File: config.mk
export PLATFORM = asap7
export DESIGN_NAME = clkdiv_prog_mc
export DESIGN_NICKNAME = d
export VERILOG_FILES = /design/src/rtl/clkdiv_prog_mc.sv
export SDC_FILE = /design/constraint.sdc
export NUM_CORES = 1
export LEC_CHECK = 0
export BUFFER_PORTS_ARGS = -buffer_cell BUFx2_ASAP7_75t_R
export CELL_PAD_IN_SITES_DETAIL_PLACEMENT = 0
export CELL_PAD_IN_SITES_GLOBAL_PLACEMENT = 1
export CORE_MARGIN = 1.2
export CORE_UTILIZATION = 46
export CORNER = BC
export CTS_CLUSTER_DIAMETER = 50
export CTS_CLUSTER_SIZE = 20
export DETAILED_ROUTE_END_ITERATION = 6
export MAX_ROUTING_LAYER = M5
export PLACE_DENSITY = 0.84
export SLEW_MARGIN = 25
export SYNTH_ARGS = -nofsm -noshare
export SYNTH_HDL_FRONTEND = slang
export SYNTH_SLANG_ARGS = --single-unit
File: constraint.sdc
# times in ps, capacitances in fF
create_clock -name clk -period 240 [get_ports clk]
set_input_delay 24 -clock clk [delete_from_list [all_inputs] [get_ports clk]]
set_output_delay 24 -clock clk [all_outputs]
set_load 2 [all_outputs]
File: src/rtl/clkdiv_prog_mc.sv
// Multi-channel programmable clock divider: per-channel period (div+1) and high time,
// settings reloaded only at period wrap or global sync, registered out and tick.
module clkdiv_prog_mc #(
  parameter int N  = 4,
  parameter int CH = 2
) (
  input  logic            clk,
  input  logic            rst_n,
  input  logic [CH-1:0]   en_i,
  input  logic            sync_i,
  input  logic [CH*N-1:0] div_i,
  input  logic [CH*N-1:0] hi_i,
  output logic [CH-1:0]   out_o,
  output logic [CH-1:0]   tick_o
);

  logic [CH-1:0][N-1:0] cnt_q, cnt_d;
  logic [CH-1:0][N-1:0] div_s_q, div_s_d;
  logic [CH-1:0][N-1:0] hi_s_q, hi_s_d;
  logic [CH-1:0]        out_q, out_d;
  logic [CH-1:0]        tick_q, tick_d;

  always_comb begin
    cnt_d   = cnt_q;
    div_s_d = div_s_q;
    hi_s_d  = hi_s_q;
    tick_d  = '0;
    out_d   = '0;
    for (int c = 0; c < CH; c++) begin
      if (!en_i[c]) begin
        // Parking cnt at the new div guarantees the first enabled edge wraps.
        div_s_d[c] = div_i[c*N +: N];
        hi_s_d[c]  = hi_i[c*N +: N];
        cnt_d[c]   = div_i[c*N +: N];
        tick_d[c]  = 1'b0;
        out_d[c]   = 1'b0;
      end else begin
        if (sync_i || (cnt_q[c] == div_s_q[c])) begin
          cnt_d[c]   = '0;
          div_s_d[c] = div_i[c*N +: N];
          hi_s_d[c]  = hi_i[c*N +: N];
          tick_d[c]  = 1'b1;
        end else begin
          cnt_d[c]   = cnt_q[c] + 1'b1;
          tick_d[c]  = 1'b0;
        end
        out_d[c] = (cnt_d[c] < hi_s_d[c]);
      end
    end
  end

  always_ff @(posedge clk or negedge rst_n) begin
    if (!rst_n) begin
      cnt_q   <= '0;
      div_s_q <= '0;
      hi_s_q  <= '0;
      out_q   <= '0;
      tick_q  <= '0;
    end else begin
      cnt_q   <= cnt_d;
      div_s_q <= div_s_d;
      hi_s_q  <= hi_s_d;
      out_q   <= out_d;
      tick_q  <= tick_d;
    end
  end

  assign out_o  = out_q;
  assign tick_o = tick_q;

endmodule

# Yosys cells after proc, flatten, opt, wreduce, memory -nomap -nowiden
# Cells that the tools add are included.
# Widths: inputs -> output; s select.
dict set report op_classes {
  add_sub_neg 2
  n_mul 0
  n_div 0
  magnitude_cmp 2
  eq_ne 4
  shifts 0
  mux 22
  n_bitwise 0
  n_reduce_logical 2
}
# op count
set op_table {}
lappend op_table {{$mux 4} 16}
lappend op_table {{$add 4x1->4 const B} 2}
lappend op_table {{$eq 4x4->1} 2}
lappend op_table {{$lt 4x4->1} 2}
lappend op_table {{$mux 1} 6}
lappend op_table {{$ne 2x1->1 const B} 2}
lappend op_table {{$logic_or 1x1->1} 2}
dict set report totals {
  regBits 28
  latch_bits 0
  mem_bits_rw 0
  rom_bits 0
  inputBits 21
  output_inout_bits 4
  elab_cells 40
  n_memories 0
}

# Depth between registers and ports, before layout
# Gate-level depths: netlist of the first run.
dict set report logic_depth {
  ltp_word 6
  depth_mapped 8
  ltp_nobuf 6
}

# Least setup slack after synthesis of the first run
# No wires, ideal clock.
dict set report synth_timing {
  path_kind {reg2reg}
  start {register cnt_q[5] in the netlist's numbering}
  end {register out_q[1] (netlist: out_o[1])}
  setup_ps 14.7
  arrival_time_ps 174.2
  t_required_ps 225.3
  slack_ps 51.2
  stages_incl_launch_ff 7
  n_path_buf 0
  period_less_slack_ps 188.8
  path_cell_list {DFFASRHQNx1 -> OR3x1 -> XOR2x2 -> OR4x1 -> AND4x1 -> AOI211x1 -> OA21x2}
}
dict set report synth_between {
  elab_chain_cells 6
  elab_cells_between_ends 9
  classes_between {add/sub: 1; order compare: 1; eq/ne: 1; mux: 5; reduce/logical: 1}
}
# item line_no
set synth_lines {}
lappend synth_lines {{from (decl)} 17} ;# logic [CH-1:0][N-1:0] cnt_q, cnt_d;
lappend synth_lines {{from (signal assigned)} 60} ;# cnt_q <= cnt_d;
lappend synth_lines {{parallel branches: the longest is 4 deep, another holds $add 4x1->4} --}
lappend synth_lines {{$lt 4x4->1 *} 47} ;# out_d[c] = (cnt_d[c] < hi_s_d[c]);
lappend synth_lines {{$mux 1 *} 30} ;# if (!en_i[c]) begin
lappend synth_lines {{net out_d[1]} 20} ;# logic [CH-1:0] out_q, out_d;
lappend synth_lines {{to (signal assigned)} 63} ;# out_q <= out_d;
lappend synth_lines {{to (decl)} 20}
# Mark *: on every way through the listed nets, which the timed path passes. The select of a mux whose other input is x is not followed.
# A chain may end at the register's enable or synchronous reset.

# Worst setup path after layout of the first run
dict set report layout_timing {
  start {register cnt_q[4] in the netlist's numbering}
  end {register out_q[1] (netlist: out_o[1])}
}
# The elaborated chain is that of the path after synthesis.

==> impl_results.md, run 1 <==
- Status: complete, no violations
- Clock Skew: 4.28 ps
- DR iter-0 viols: 29
- Grt total ovfl: 0
- WS Path Type: register to register
- CP max FO: 6
- Ys async rst share: 100%
- Core area: 46.7 sq um
- Worst min path class: input pin to register
- Fin nets: 236
- Power per cell area: 14,100 nW/um^2
- Multi-input gate area: roughly 11 sq um
- # port buffers: 24
- Fillers: 261
- Hold path cells: 2
- GRT Total Usage: 7.44%
- DP Wirelength: 297 um
- Post-Synthesis Cells: 145
- Clock Latency Late Sink: 39 ps
- Count leader, synth: DFFASRHQNx1
- Share of layout cells above drive strength 1: 35.0%
- Synth warn: 1
- Post-CTS Resized: 0
- Final WL: roughly 390 um
- Largest net degree at the start of global routing: 29
- CTS Buf Count: 3
- Setup crit end kind: register
- WL M2: 153 um
- Clk slew on worst S/H paths: roughly 35 ps
- Core Util, Final: 59.9%
- WL/cell: 1.46 um
- Clock power frac: 22.5%
- Crit path largest cell delay: 66 ps
- RSZ-0062 raised after global routing: false
- Slew HR: roughly 71%
- Drt via density: 5.73
- I/O pins: 25
- Ys flop type: DFFASRHQNx1
- Pins Over Slew Limit: 0
- Final hold vios: 0
- M4 Routed Length: 22 um
- Peak supply drop: 0.00366 V
- Worst path required time: between 200 and 300 ps
- Worst-case reg-to-reg path depth: 6
- CTS root buffer: BUFx2
- Synth cell types: 28
- Area leader, netlist: DFFASRHQNx1
- Initial Utilization: 48.3%
- Share of the synthesized area in the top cell type: 47.1%
- CP Launch Type: register
- Main area contributors after synthesis: DFFASRHQNx1 (47%), AO21x1 (8.9%), NOR2x1 (7.0%)
- Fin Hold WS: 2.02 ps
- Post-CTS Setup Bufs: 0
- Routed Antenna Nets: 0
- N_diodes: 0
- Die X: between 9 and 10 um
- Leakage: around 13 nW
- Layout area overhead: 23.9%
- First-pass GRT wire length: 660 um
- Flops & latches, synth: 28
- NetSw: 0.127 mW
- Arr. time, crit path: 236 ps
- Post-route setup TNS: 0 ps
- Non-filler instance count after layout: 264
- Core Rows: 25
- H-tree Lvls: 1
- CTS tree: done
- Seq pwr share: 45.6%
- Pin slew with the least headroom to its limit: 93.7 ps
- Synth top cells by count: DFFASRHQNx1 (28), AO21x1 (23), NOR2x1 (18)
- Seq/Total Area, Yosys: between 40% and 50%
- Die Ht: roughly 9.4 um
- Clock net sink count: 28
- Clock buffer depth: 2
- Min Tclk post-route: 206 ps
- CP max stage cell: DFFASRHQNx1
- Vias in the first global route: ~1,500
- Fin crit share: 85.9%
- DR DRC count: 0
- Die ar.: 88.4 sq um
- # setup viols final: 0
- Routed vias: 1,512
- Crit-path cells: OR3x1 > XOR2x2 > OR4x1 > AND4x1 > AOI211x1 > OA21x2
- Max-cap violations: 0
- Post-route cell area: 27.9 sq um
- First-pass DRT Iterations: 3
- Avg Cell Area, Syn: roughly 0.16 sq um
- Cell Area, Placed: 26.2 sq um
- Reg area: 10.6 sq um
- Logic gate share of total power: 31.9%
- WL M3: roughly 190 um
- Sw frac: ~32%
- Design internal power: ~0.27 mW
- Max Freq: 4850 MHz
- Global placer's final weighted congestion: between 0.5 and 0.6
- DP Cell Count: 242
- Synthesized cell area: 22.6 sq um
-- flip-flops by register name, summed over array words and instances (netlist names) --
register,count
div_s_q,8
out_o,2
cnt_q,8
tick_o,2
hi_s_q,8
-- cells in the final DEF, fill, tap and decap left out --
| master | n |
|---|---|
| AND2x2 | 6 |
| AND3x1 | 8 |
| AND4x1 | 4 |
| AND4x2 | 1 |
| AO21x1 | 23 |
| AO21x2 | 2 |
| AO221x1 | 1 |
| AO32x1 | 1 |
| AOI211x1 | 2 |
| BUFx2 | 45 |
| BUFx3 | 2 |
| BUFx8 | 1 |
| DFFASRHQNx1 | 28 |
| INVx1 | 9 |
| NAND2x1 | 2 |
| NOR2x1 | 18 |
| NOR2x2 | 1 |
| NOR3x1 | 1 |
| OA21x2 | 2 |
| OAI21x1 | 3 |
| OR2x2 | 2 |
| OR3x1 | 7 |
| OR4x1 | 1 |
| OR5x1 | 1 |
| TIEHIx1 | 28 |
| XNOR2x1 | 2 |
| XNOR2x2 | 8 |
| XOR2x2 | 5 |
-- path summary, 6_finish.rpt --
path	from	endpoint	slack, ps
max	cnt_q[4]$_DFF_PN0_	out_o[1]$_DFF_PN0_	34
min	en_i[1]	tick_o[1]$_DFF_PN0_	2
max reg2reg	cnt_q[4]$_DFF_PN0_	out_o[1]$_DFF_PN0_	34
min reg2reg	hi_s_q[1]$_DFF_PN0_	hi_s_q[1]$_DFF_PN0_	56
max in group asynchronous	rst_n	cnt_q[1]$_DFF_PN0_	211
min in group asynchronous	rst_n	hi_s_q[6]$_DFF_PN0_	3
-- routing by layer --
metal | global-route usage, % | vias up | part of all wire, %
M1 | - | 596 | -
M2 | 12.4 | 833 | 40
M3 | 11.5 | 64 | 49
M4 | 1.57 | 19 | 5.7
M5 | 2.36 | 0 | 5.4
M6 | - | 0 | 0
M7 | - | - | 0
-- power groups by stage --
stage	registers, mW	clock network, mW	logic [mW]
2_1_floorplan	0.179	0	0.106
3_3_place_gp	0.183	0	0.117
3_5_place_dp	0.184	0	0.119
4_1_cts	0.180	0.0897	0.125
5_1_grt	0.181	0.0940	0.131
6_report	0.179	0.0886	0.126
-- critical path: cells and delay by family (launching register included) --
| family | cells | cell delay [ps] |
|---|---|---|
| xor+xnor | 1 | 23 |
| simple gates | 3 | 80 |
| flops | 1 | 66 |
| compound gates | 2 | 27 |
-- through the flow --
| stage | power, mW | setup WS, ps |
|---|---|---|
| 3_3_place_gp | 0.300 | 41.1 |
| 6_report | 0.393 | 33.9 |
| 4_1_cts | 0.395 | 35.1 |
| 5_1_grt | 0.406 | 29.7 |
| 2_1_floorplan | 0.284 | 51.2 |
| 3_5_place_dp | 0.302 | 37.8 |
-- logic make-up (layout without fill, tap and decap cells) --
| kind of cell | count (synthesis) | count (layout) | synth area share [%] |
|---|---|---|---|
| buffers and inverters | 15 | 57 | 5.62 |
| flip-flops | 28 | 28 | 47.1 |
| AND/OR/NAND/NOR | 52 | 52 | 21.3 |
| XOR/XNOR | 15 | 15 | 10.8 |
| other | 1 | 28 | 0.194 |
| AO/OA/AOI/OAI | 34 | 34 | 15.0 |
-- final cells by class --
type,instances,area share [%]
Clock buffer,4,1.41
Tap cell,50,5.22
Sequential cell,28,38.0
Multi-Input combinational cell,101,38.0
Tie cell,28,4.38
Inverter,9,1.41
Timing Repair Buffer,44,11.6
-- timing repair --
action,CTS,global route
endpoints found under the setup margin,0,0
hold endpoints to repair,53,0
hold buffers,18,0
Note: power is estimated with default switching activity, not from simulation.
==> run 2, diff against run 1 <==
Settings changed: CTS_BUF_LIST from default to BUFx8_ASAP7_75t_R BUFx16f_ASAP7_75t_R.
==> run 2 against run 1 <==
Effect of this change:
- the flow now finishes with violations (hold timing)
- non-clock buffer count down 15
- critical path type unchanged
- critical endpoint unchanged
- flip-flop and latch count unchanged
- clock skew down 1.6 ps
- core utilization down 1.7 points
- critical path depth unchanged
- first-iteration DRC count down 28%
- count of clock-buffer cells in the layout unchanged
- largest power group unchanged
- combinational power down 5%
- sequential power about the same
- fmax up 0.23%
- final cell count down 5.7%
- sequential share of layout area up 1.1 points
==> impl_results.md, run 2 (synthesis gave the netlist of run 1 again) <==
- Status: finished, violations left (was complete, no violations)
- Violated checks: hold timing
- Post-place setup slack: 37.8 ps (unchanged)
- NetSw: 0.128 mW (was 0.127 mW)
- Routed Antenna Nets: 0 (unchanged)
- Worst-case reg-to-reg path depth: 6 (unchanged)
- M4 Routed Length: 19 um (was 22 um)
- Min Tclk post-route: 206 ps (about the same)
- Drt via density: 5.88 (was 5.73)
- N_diodes: 0 (unchanged)
- Max-cap violations: 0 (unchanged)
- H-tree Lvls: 1 (unchanged)
- I/O pins: 25 (unchanged)
- Core area: 46.7 sq um (unchanged)
- WL M3: 181 um (was 188 um)
- Fin Hold WS: -3.23 ps (was 2.02 ps)
- First-pass GRT wire length: 635 um (was 660 um)
- GRT Total Usage: 7.22% (was 7.44%)
- Post-route setup TNS: 0 ps (unchanged)
- Post-route cell area: 27.2 sq um (was 27.9 sq um)
- CP max FO: 6 (unchanged)
- Die ar.: 88.4 sq um (unchanged)
- Layout area overhead: 20.4% (was 23.9%)
- Peak supply drop: 0.00357 V (was 0.00366 V)
- # setup viols final: 0 (unchanged)
- WL/cell: 1.52 um (was 1.46 um)
- Post-CTS Resized: 0 (unchanged)
- Clock Latency Late Sink: 37 ps (was 39 ps)
- Design internal power: 0.303 mW (was 0.266 mW)
- Seq pwr share: 41.9% (was 45.6%)
- Initial Utilization: 48.3% (unchanged)
- Power per cell area: 15,800 nW/um^2 (was 14,100 nW/um^2)
- Most frequent cells in the layout: DFFASRHQNx1 (28), TIEHIx1 (28), BUFx2 (27), AO21x1 (23), NOR2x1 (18) (was BUFx2 (45), DFFASRHQNx1 (28), TIEHIx1 (28), AO21x1 (23), NOR2x1 (18))
- Setup crit end kind: register (unchanged)
- Setup ws final: 34.3 ps (was 33.9 ps)
- Vias in the first global route: 1,462 (was 1,517)
- Clock power frac: 30.2% (was 22.5%)
- Clock net sink count: 28 (unchanged)
- # port buffers: 24 (unchanged)
- Leakage: 12.6 nW (was 12.9 nW)
- WS Path Type: register to register (unchanged)
- CTS Buf Count: 3 (unchanged)
- DP Cell Count: 242 (unchanged)
- Global placer's final weighted congestion: 0.526 (unchanged)
- CTS root buffer: BUFx8 (was BUFx2)
- Core Rows: 25 (unchanged)
- Routed vias: 1,463 (was 1,512)
- Fin crit share: 85.7% (was 85.9%)
- Power, Total: 0.430 mW (was 0.393 mW)
- Pin slew with the least headroom to its limit: 98.3 ps (was 93.7 ps)
- Final hold vios: 6 (was 0)
- Final WL: 379 um (was 386 um)
- Cell Area, Placed: 26.2 sq um (unchanged)
- DR DRC count: 0 (unchanged)
- RSZ-0062 raised after global routing: false (unchanged)
- Die Ht: 9.40 um (unchanged)
- CTS tree: done (unchanged)
- Largest net degree at the start of global routing: 29 (unchanged)
- Fillers: 256 (was 261)
- DR iter-0 viols: 21 (was 29)
- Clock Skew: 2.72 ps (was 4.28 ps)
- Core Util, Final: 58.2% (was 59.9%)
- DP Wirelength: 297 um (unchanged)
- Max Freq: 4860 MHz (was 4850 MHz)
- CP Launch Type: register (unchanged)
- WL M2: 156 um (was 153 um)
- Worst path required time: 264 ps (was 270 ps)
- First-pass DRT Iterations: 3 (unchanged)
- Sw frac: 29.7% (was 32.3%)
- Arr. time, crit path: 229 ps (was 236 ps)
- Post-CTS Setup Bufs: 0 (unchanged)
- Clk slew on worst S/H paths: 16 ps (was 35 ps)
- Worst min path class: input pin to asynchronous set/reset pin (was input pin to register)
- Slew HR: 69.3% (was 70.7%)
- Die X: 9.40 um (unchanged)
- Clock buffer depth: 2 (unchanged)
- Share of layout cells above drive strength 1: 30.2% (was 35.0%)
- Fin nets: 221 (was 236)
- Top Registers: cnt_q: 8 flops, div_s_q: 8 flops, hi_s_q: 8 flops (unchanged)
- Logic gate share of total power: 27.9% (was 31.9%)
- Grt total ovfl: 0 (unchanged)
- Non-filler instance count after layout: 249 (was 264)
- Pins Over Slew Limit: 0 (unchanged)
[run 2: cell types whose count changed in the layout (fill, tap and decap cells not counted)]
| cell | previous run | this run |
|---|---|---|
| BUFx8 | 1 | 4 |
| BUFx2 | 45 | 27 |
[run 2: timing repair]
item / 4_1_cts / 5_1_grt
hold buffers: 0 / 3
endpoints found under the setup margin: 0 / 0
endpoints found under the hold margin: 0 / 3
[run 2: per-layer routing]
| metal | global-route usage [%] | vias up | part of all wire (%) |
|---|---|---|---|
| M1 | - | 567 | - |
| M2 | 12.6 | 810 | 41 |
| M3 | 10.7 | 60 | 48 |
| M4 | 1.16 | 26 | 5.0 |
| M5 | 2.70 | 0 | 5.8 |
| M6 | - | 0 | 0 |
| M7 | - | - | 0 |
[run 2: cell type report]
cell class	count	area [sq um]	share of cell area, %
Inverter	9	0.394	1.45
Clock buffer	4	0.700	2.58
Tap cell	50	1.46	5.37
Timing Repair Buffer	29	2.14	7.89
Multi-Input combinational cell	101	10.6	39.1
Tie cell	28	1.22	4.51
Sequential cell	28	10.6	39.1
[run 2: power by group through the flow]
stage / sequential [mW] / clock (mW) / combinational (mW)
after floorplan: 0.179 / 0 / 0.106
after global placement: 0.183 / 0 / 0.117
after detailed placement: 0.184 / 0 / 0.119
after CTS: 0.181 / 0.131 / 0.119
after global routing: 0.182 / 0.136 / 0.126
final: 0.180 / 0.130 / 0.120
[run 2: critical path, cell delays in order (launching register included)]
cell and delay, ps:
DFFASRHQNx1 62, OR3x1 31, XOR2x2 22, OR4x1 32
AND4x1 17, AOI211x1 10, OA21x2 17
[run 2: path summary, 6_finish.rpt]
path	from	endpoint	slack [ps]
min reg2reg	hi_s_q[1]$_DFF_PN0_	hi_s_q[1]$_DFF_PN0_	55
max reg2reg	cnt_q[4]$_DFF_PN0_	out_o[1]$_DFF_PN0_	34
max	cnt_q[4]$_DFF_PN0_	out_o[1]$_DFF_PN0_	34
min in group clk	div_i[5]	cnt_q[5]$_DFF_PN0_	0.1
max in group asynchronous	rst_n	hi_s_q[7]$_DFF_PN0_	218
min	rst_n	hi_s_q[5]$_DFF_PN0_	-3
==> run 3, diff against run 2 <==
Settings changed: CORE_ASPECT_RATIO from default to 0.75.
==> run 3 against run 2 <==
Effect of this change:
- the flow still finishes with violations (hold timing)
- flip-flop and latch count stayed put
- setup slack worse by 4.6 ps
- sequential share of layout area grew 0.47 points
- worst hold slack improved by 0.54 ps
- first-iteration DRC count increased by 81%
- largest power group unchanged
- die area increased by 0.39%
- core utilization increased by 1.0 points
- wire length grew 2.9%
- sequential power about the same
==> impl_results.md, run 3 (synthesis gave the netlist of run 1 again) <==
- Leakage: 12.6 nW (about the same)
- DR iter-0 viols: 38 (was 21)
- Max-cap violations: 0 (unchanged)
- Die X: 10.5 um (was 9.40 um)
- Worst min path class: input pin to asynchronous set/reset pin (unchanged)
- Arr. time, crit path: 242 ps (was 229 ps)
- Initial Utilization: 49.8% (was 48.3%)
- CTS tree: done (unchanged)
- Vias in the first global route: 1,410 (was 1,462)
- Final WL: 390 um (was 379 um)
- RSZ-0062 raised after global routing: false (unchanged)
- Share of layout cells above drive strength 1: 29.4% (was 30.2%)
- H-tree Lvls: 1 (unchanged)
- # setup viols final: 0 (unchanged)
- DR DRC count: 0 (unchanged)
- Critical path startpoint: cnt_q[4]$_DFF_PN0_ (unchanged)
- Post-CTS Setup Bufs: 0 (unchanged)
- Die Ht: 8.46 um (was 9.40 um)
- Top Registers: cnt_q: 8 flops, div_s_q: 8 flops, hi_s_q: 8 flops (unchanged)
- Reg2Reg Capture Point: hi_s_q[7]$_DFF_PN0_ (was out_o[1]$_DFF_PN0_)
- Drt via density: 6.23 (was 5.88)
- Final hold vios: 3 (was 6)
- Routed Antenna Nets: 0 (unchanged)
- Power per cell area: 16,000 nW/um^2 (was 15,800 nW/um^2)
- WL/cell: 1.63 um (was 1.52 um)
- Non-filler instance count after layout: 239 (was 249)
- Peak supply drop: 0.00492 V (was 0.00357 V)
- GRT Total Usage: 7.43% (was 7.22%)
- Worst path required time: 271 ps (was 264 ps)
- Core Rows: 21 (was 25)
- WS Path Type: register to register (unchanged)
- Fin nets: 219 (was 221)
- Violated checks: hold timing (unchanged)
- M4 Routed Length: 28 um (was 19 um)
- Crit path capture: hi_s_q[7]$_DFF_PN0_ (was out_o[1]$_DFF_PN0_)
- CTS Buf Count: 3 (unchanged)
- Pins Over Slew Limit: 0 (unchanged)
- First-pass DRT Iterations: 2 (was 3)
- Clock buffer depth: 2 (unchanged)
- Post-route setup TNS: 0 ps (unchanged)
- Power, Total: 0.431 mW (was 0.430 mW)
- Pin slew with the least headroom to its limit: 94.2 ps (was 98.3 ps)
- N_diodes: 0 (unchanged)
- Core Util, Final: 59.2% (was 58.2%)
- Routed vias: 1,489 (was 1,463)
- Clock Latency Late Sink: 36 ps (was 37 ps)
- Most frequent cells in the layout: DFFASRHQNx1 (28), TIEHIx1 (28), BUFx2 (25), AO21x1 (23), NOR2x1 (18) (was DFFASRHQNx1 (28), TIEHIx1 (28), BUFx2 (27), AO21x1 (23), NOR2x1 (18))
- Slew HR: 70.5% (was 69.3%)
- Setup crit end kind: register (unchanged)
- First-pass GRT wire length: 649 um (was 635 um)
- WL M2: 171 um (was 156 um)
- CTS root buffer: BUFx8 (unchanged)
- # port buffers: 24 (unchanged)
- Core area: 45.3 sq um (was 46.7 sq um)
- Max Freq: 4760 MHz (was 4860 MHz)
- Clock Skew: 2.80 ps (was 2.72 ps)
- WL M3: 174 um (was 181 um)
- Fin crit share: 87.6% (was 85.7%)
- DP Cell Count: 234 (was 242)
- Worst-case reg-to-reg path depth: 6 (unchanged)
- Grt total ovfl: 0 (unchanged)
- I/O pins: 25 (unchanged)
- CP max FO: 10 (was 6)
- Status: finished, violations left (unchanged)
- DP Wirelength: 306 um (was 297 um)
- CP Launch Type: register (unchanged)
- R2R setup slack: 30 ps (was 34 ps)
- RR Startpoint: cnt_q[4]$_DFF_PN0_ (unchanged)
- Largest net degree at the start of global routing: 29 (unchanged)
- Fin Hold WS: -2.69 ps (was -3.23 ps)
- Min Tclk post-route: 210 ps (was 206 ps)
- Die ar.: 88.7 sq um (was 88.4 sq um)
- Clock net sink count: 28 (unchanged)
- Global placer's final weighted congestion: 0.590 (was 0.526)
- Layout area overhead: 19.0% (was 20.4%)
- Clk slew on worst S/H paths: 15 ps (was 16 ps)
-- run 3: changes by cell type in the layout (fill, tap and decap cells not counted), sizes merged --
cell | before | now
BUF | 33 | 31
-- run 3: layout make-up --
type | count | area (sq um)
Tap cell | 42 | 1.22
Timing Repair Buffer | 27 | 2.06
Inverter | 9 | 0.394
Clock buffer | 4 | 0.700
Sequential cell | 28 | 10.6
Tie cell | 28 | 1.22
Multi-Input combinational cell | 101 | 10.6
Fill cell | 245 | 18.5
-- run 3: layer usage --
layer | vias to the layer above | global-route usage, % | part of all wire, %
M4 | 17 | 2.04 | 7.2
M5 | 0 | 1.68 | 4.1
M7 | - | - | 0
M2 | 822 | 13.6 | 44
M1 | 563 | - | -
M3 | 87 | 10.5 | 45
M6 | 0 | - | 0
-- run 3: worst max-delay path, stage by stage, from the launching register on --
cell and delay, ps:
DFFASRHQNx1 61, XNOR2x1 24, AND4x2 34, OR3x1 33, BUFx6f 23, NOR2x1 8, AO21x2 18
-- run 3: how the worst min path moves through the flow --
stage / cells after the start / slack [ps] / to / start
global route: 2 / 0.5 / cnt_q[7]$_DFF_PN0_ / div_i[7]
CTS: 2 / 0.5 / cnt_q[3]$_DFF_PN0_ / div_i[3]
floorplan: 0 / 7 / cnt_q[0]$_DFF_PN0_ / rst_n
finish: 1 / -3 / hi_s_q[3]$_DFF_PN0_ / rst_n
global placement: 2 / 39 / cnt_q[3]$_DFF_PN0_ / div_i[3]
detailed placement: 2 / 39 / cnt_q[3]$_DFF_PN0_ / div_i[3]
-- run 3: repair_timing --
action | CTS | global route
hold buffers | 0 | 1
endpoints found under the setup margin | 0 | 0
gates resized for setup | 0 | 0
hold endpoints to repair | 0 | 1
-- run 3: metrics by stage --
step | instance area (sq um) | setup slack (ps)
2_1_floorplan | 23.7 | 51.2
3_3_place_gp | 26.1 | 37.5
3_5_place_dp | 26.1 | 36.0
4_1_cts | 26.8 | 33.8
5_1_grt | 26.8 | 26.6
6_report | 26.8 | 29.7
-- run 3: report_power, final --
part / switching (mW) / internal, mW
logic: 0.0541 / 0.0671
clock network: 0.0533 / 0.0756
registers: 0.0207 / 0.160
total: 0.128 / 0.303
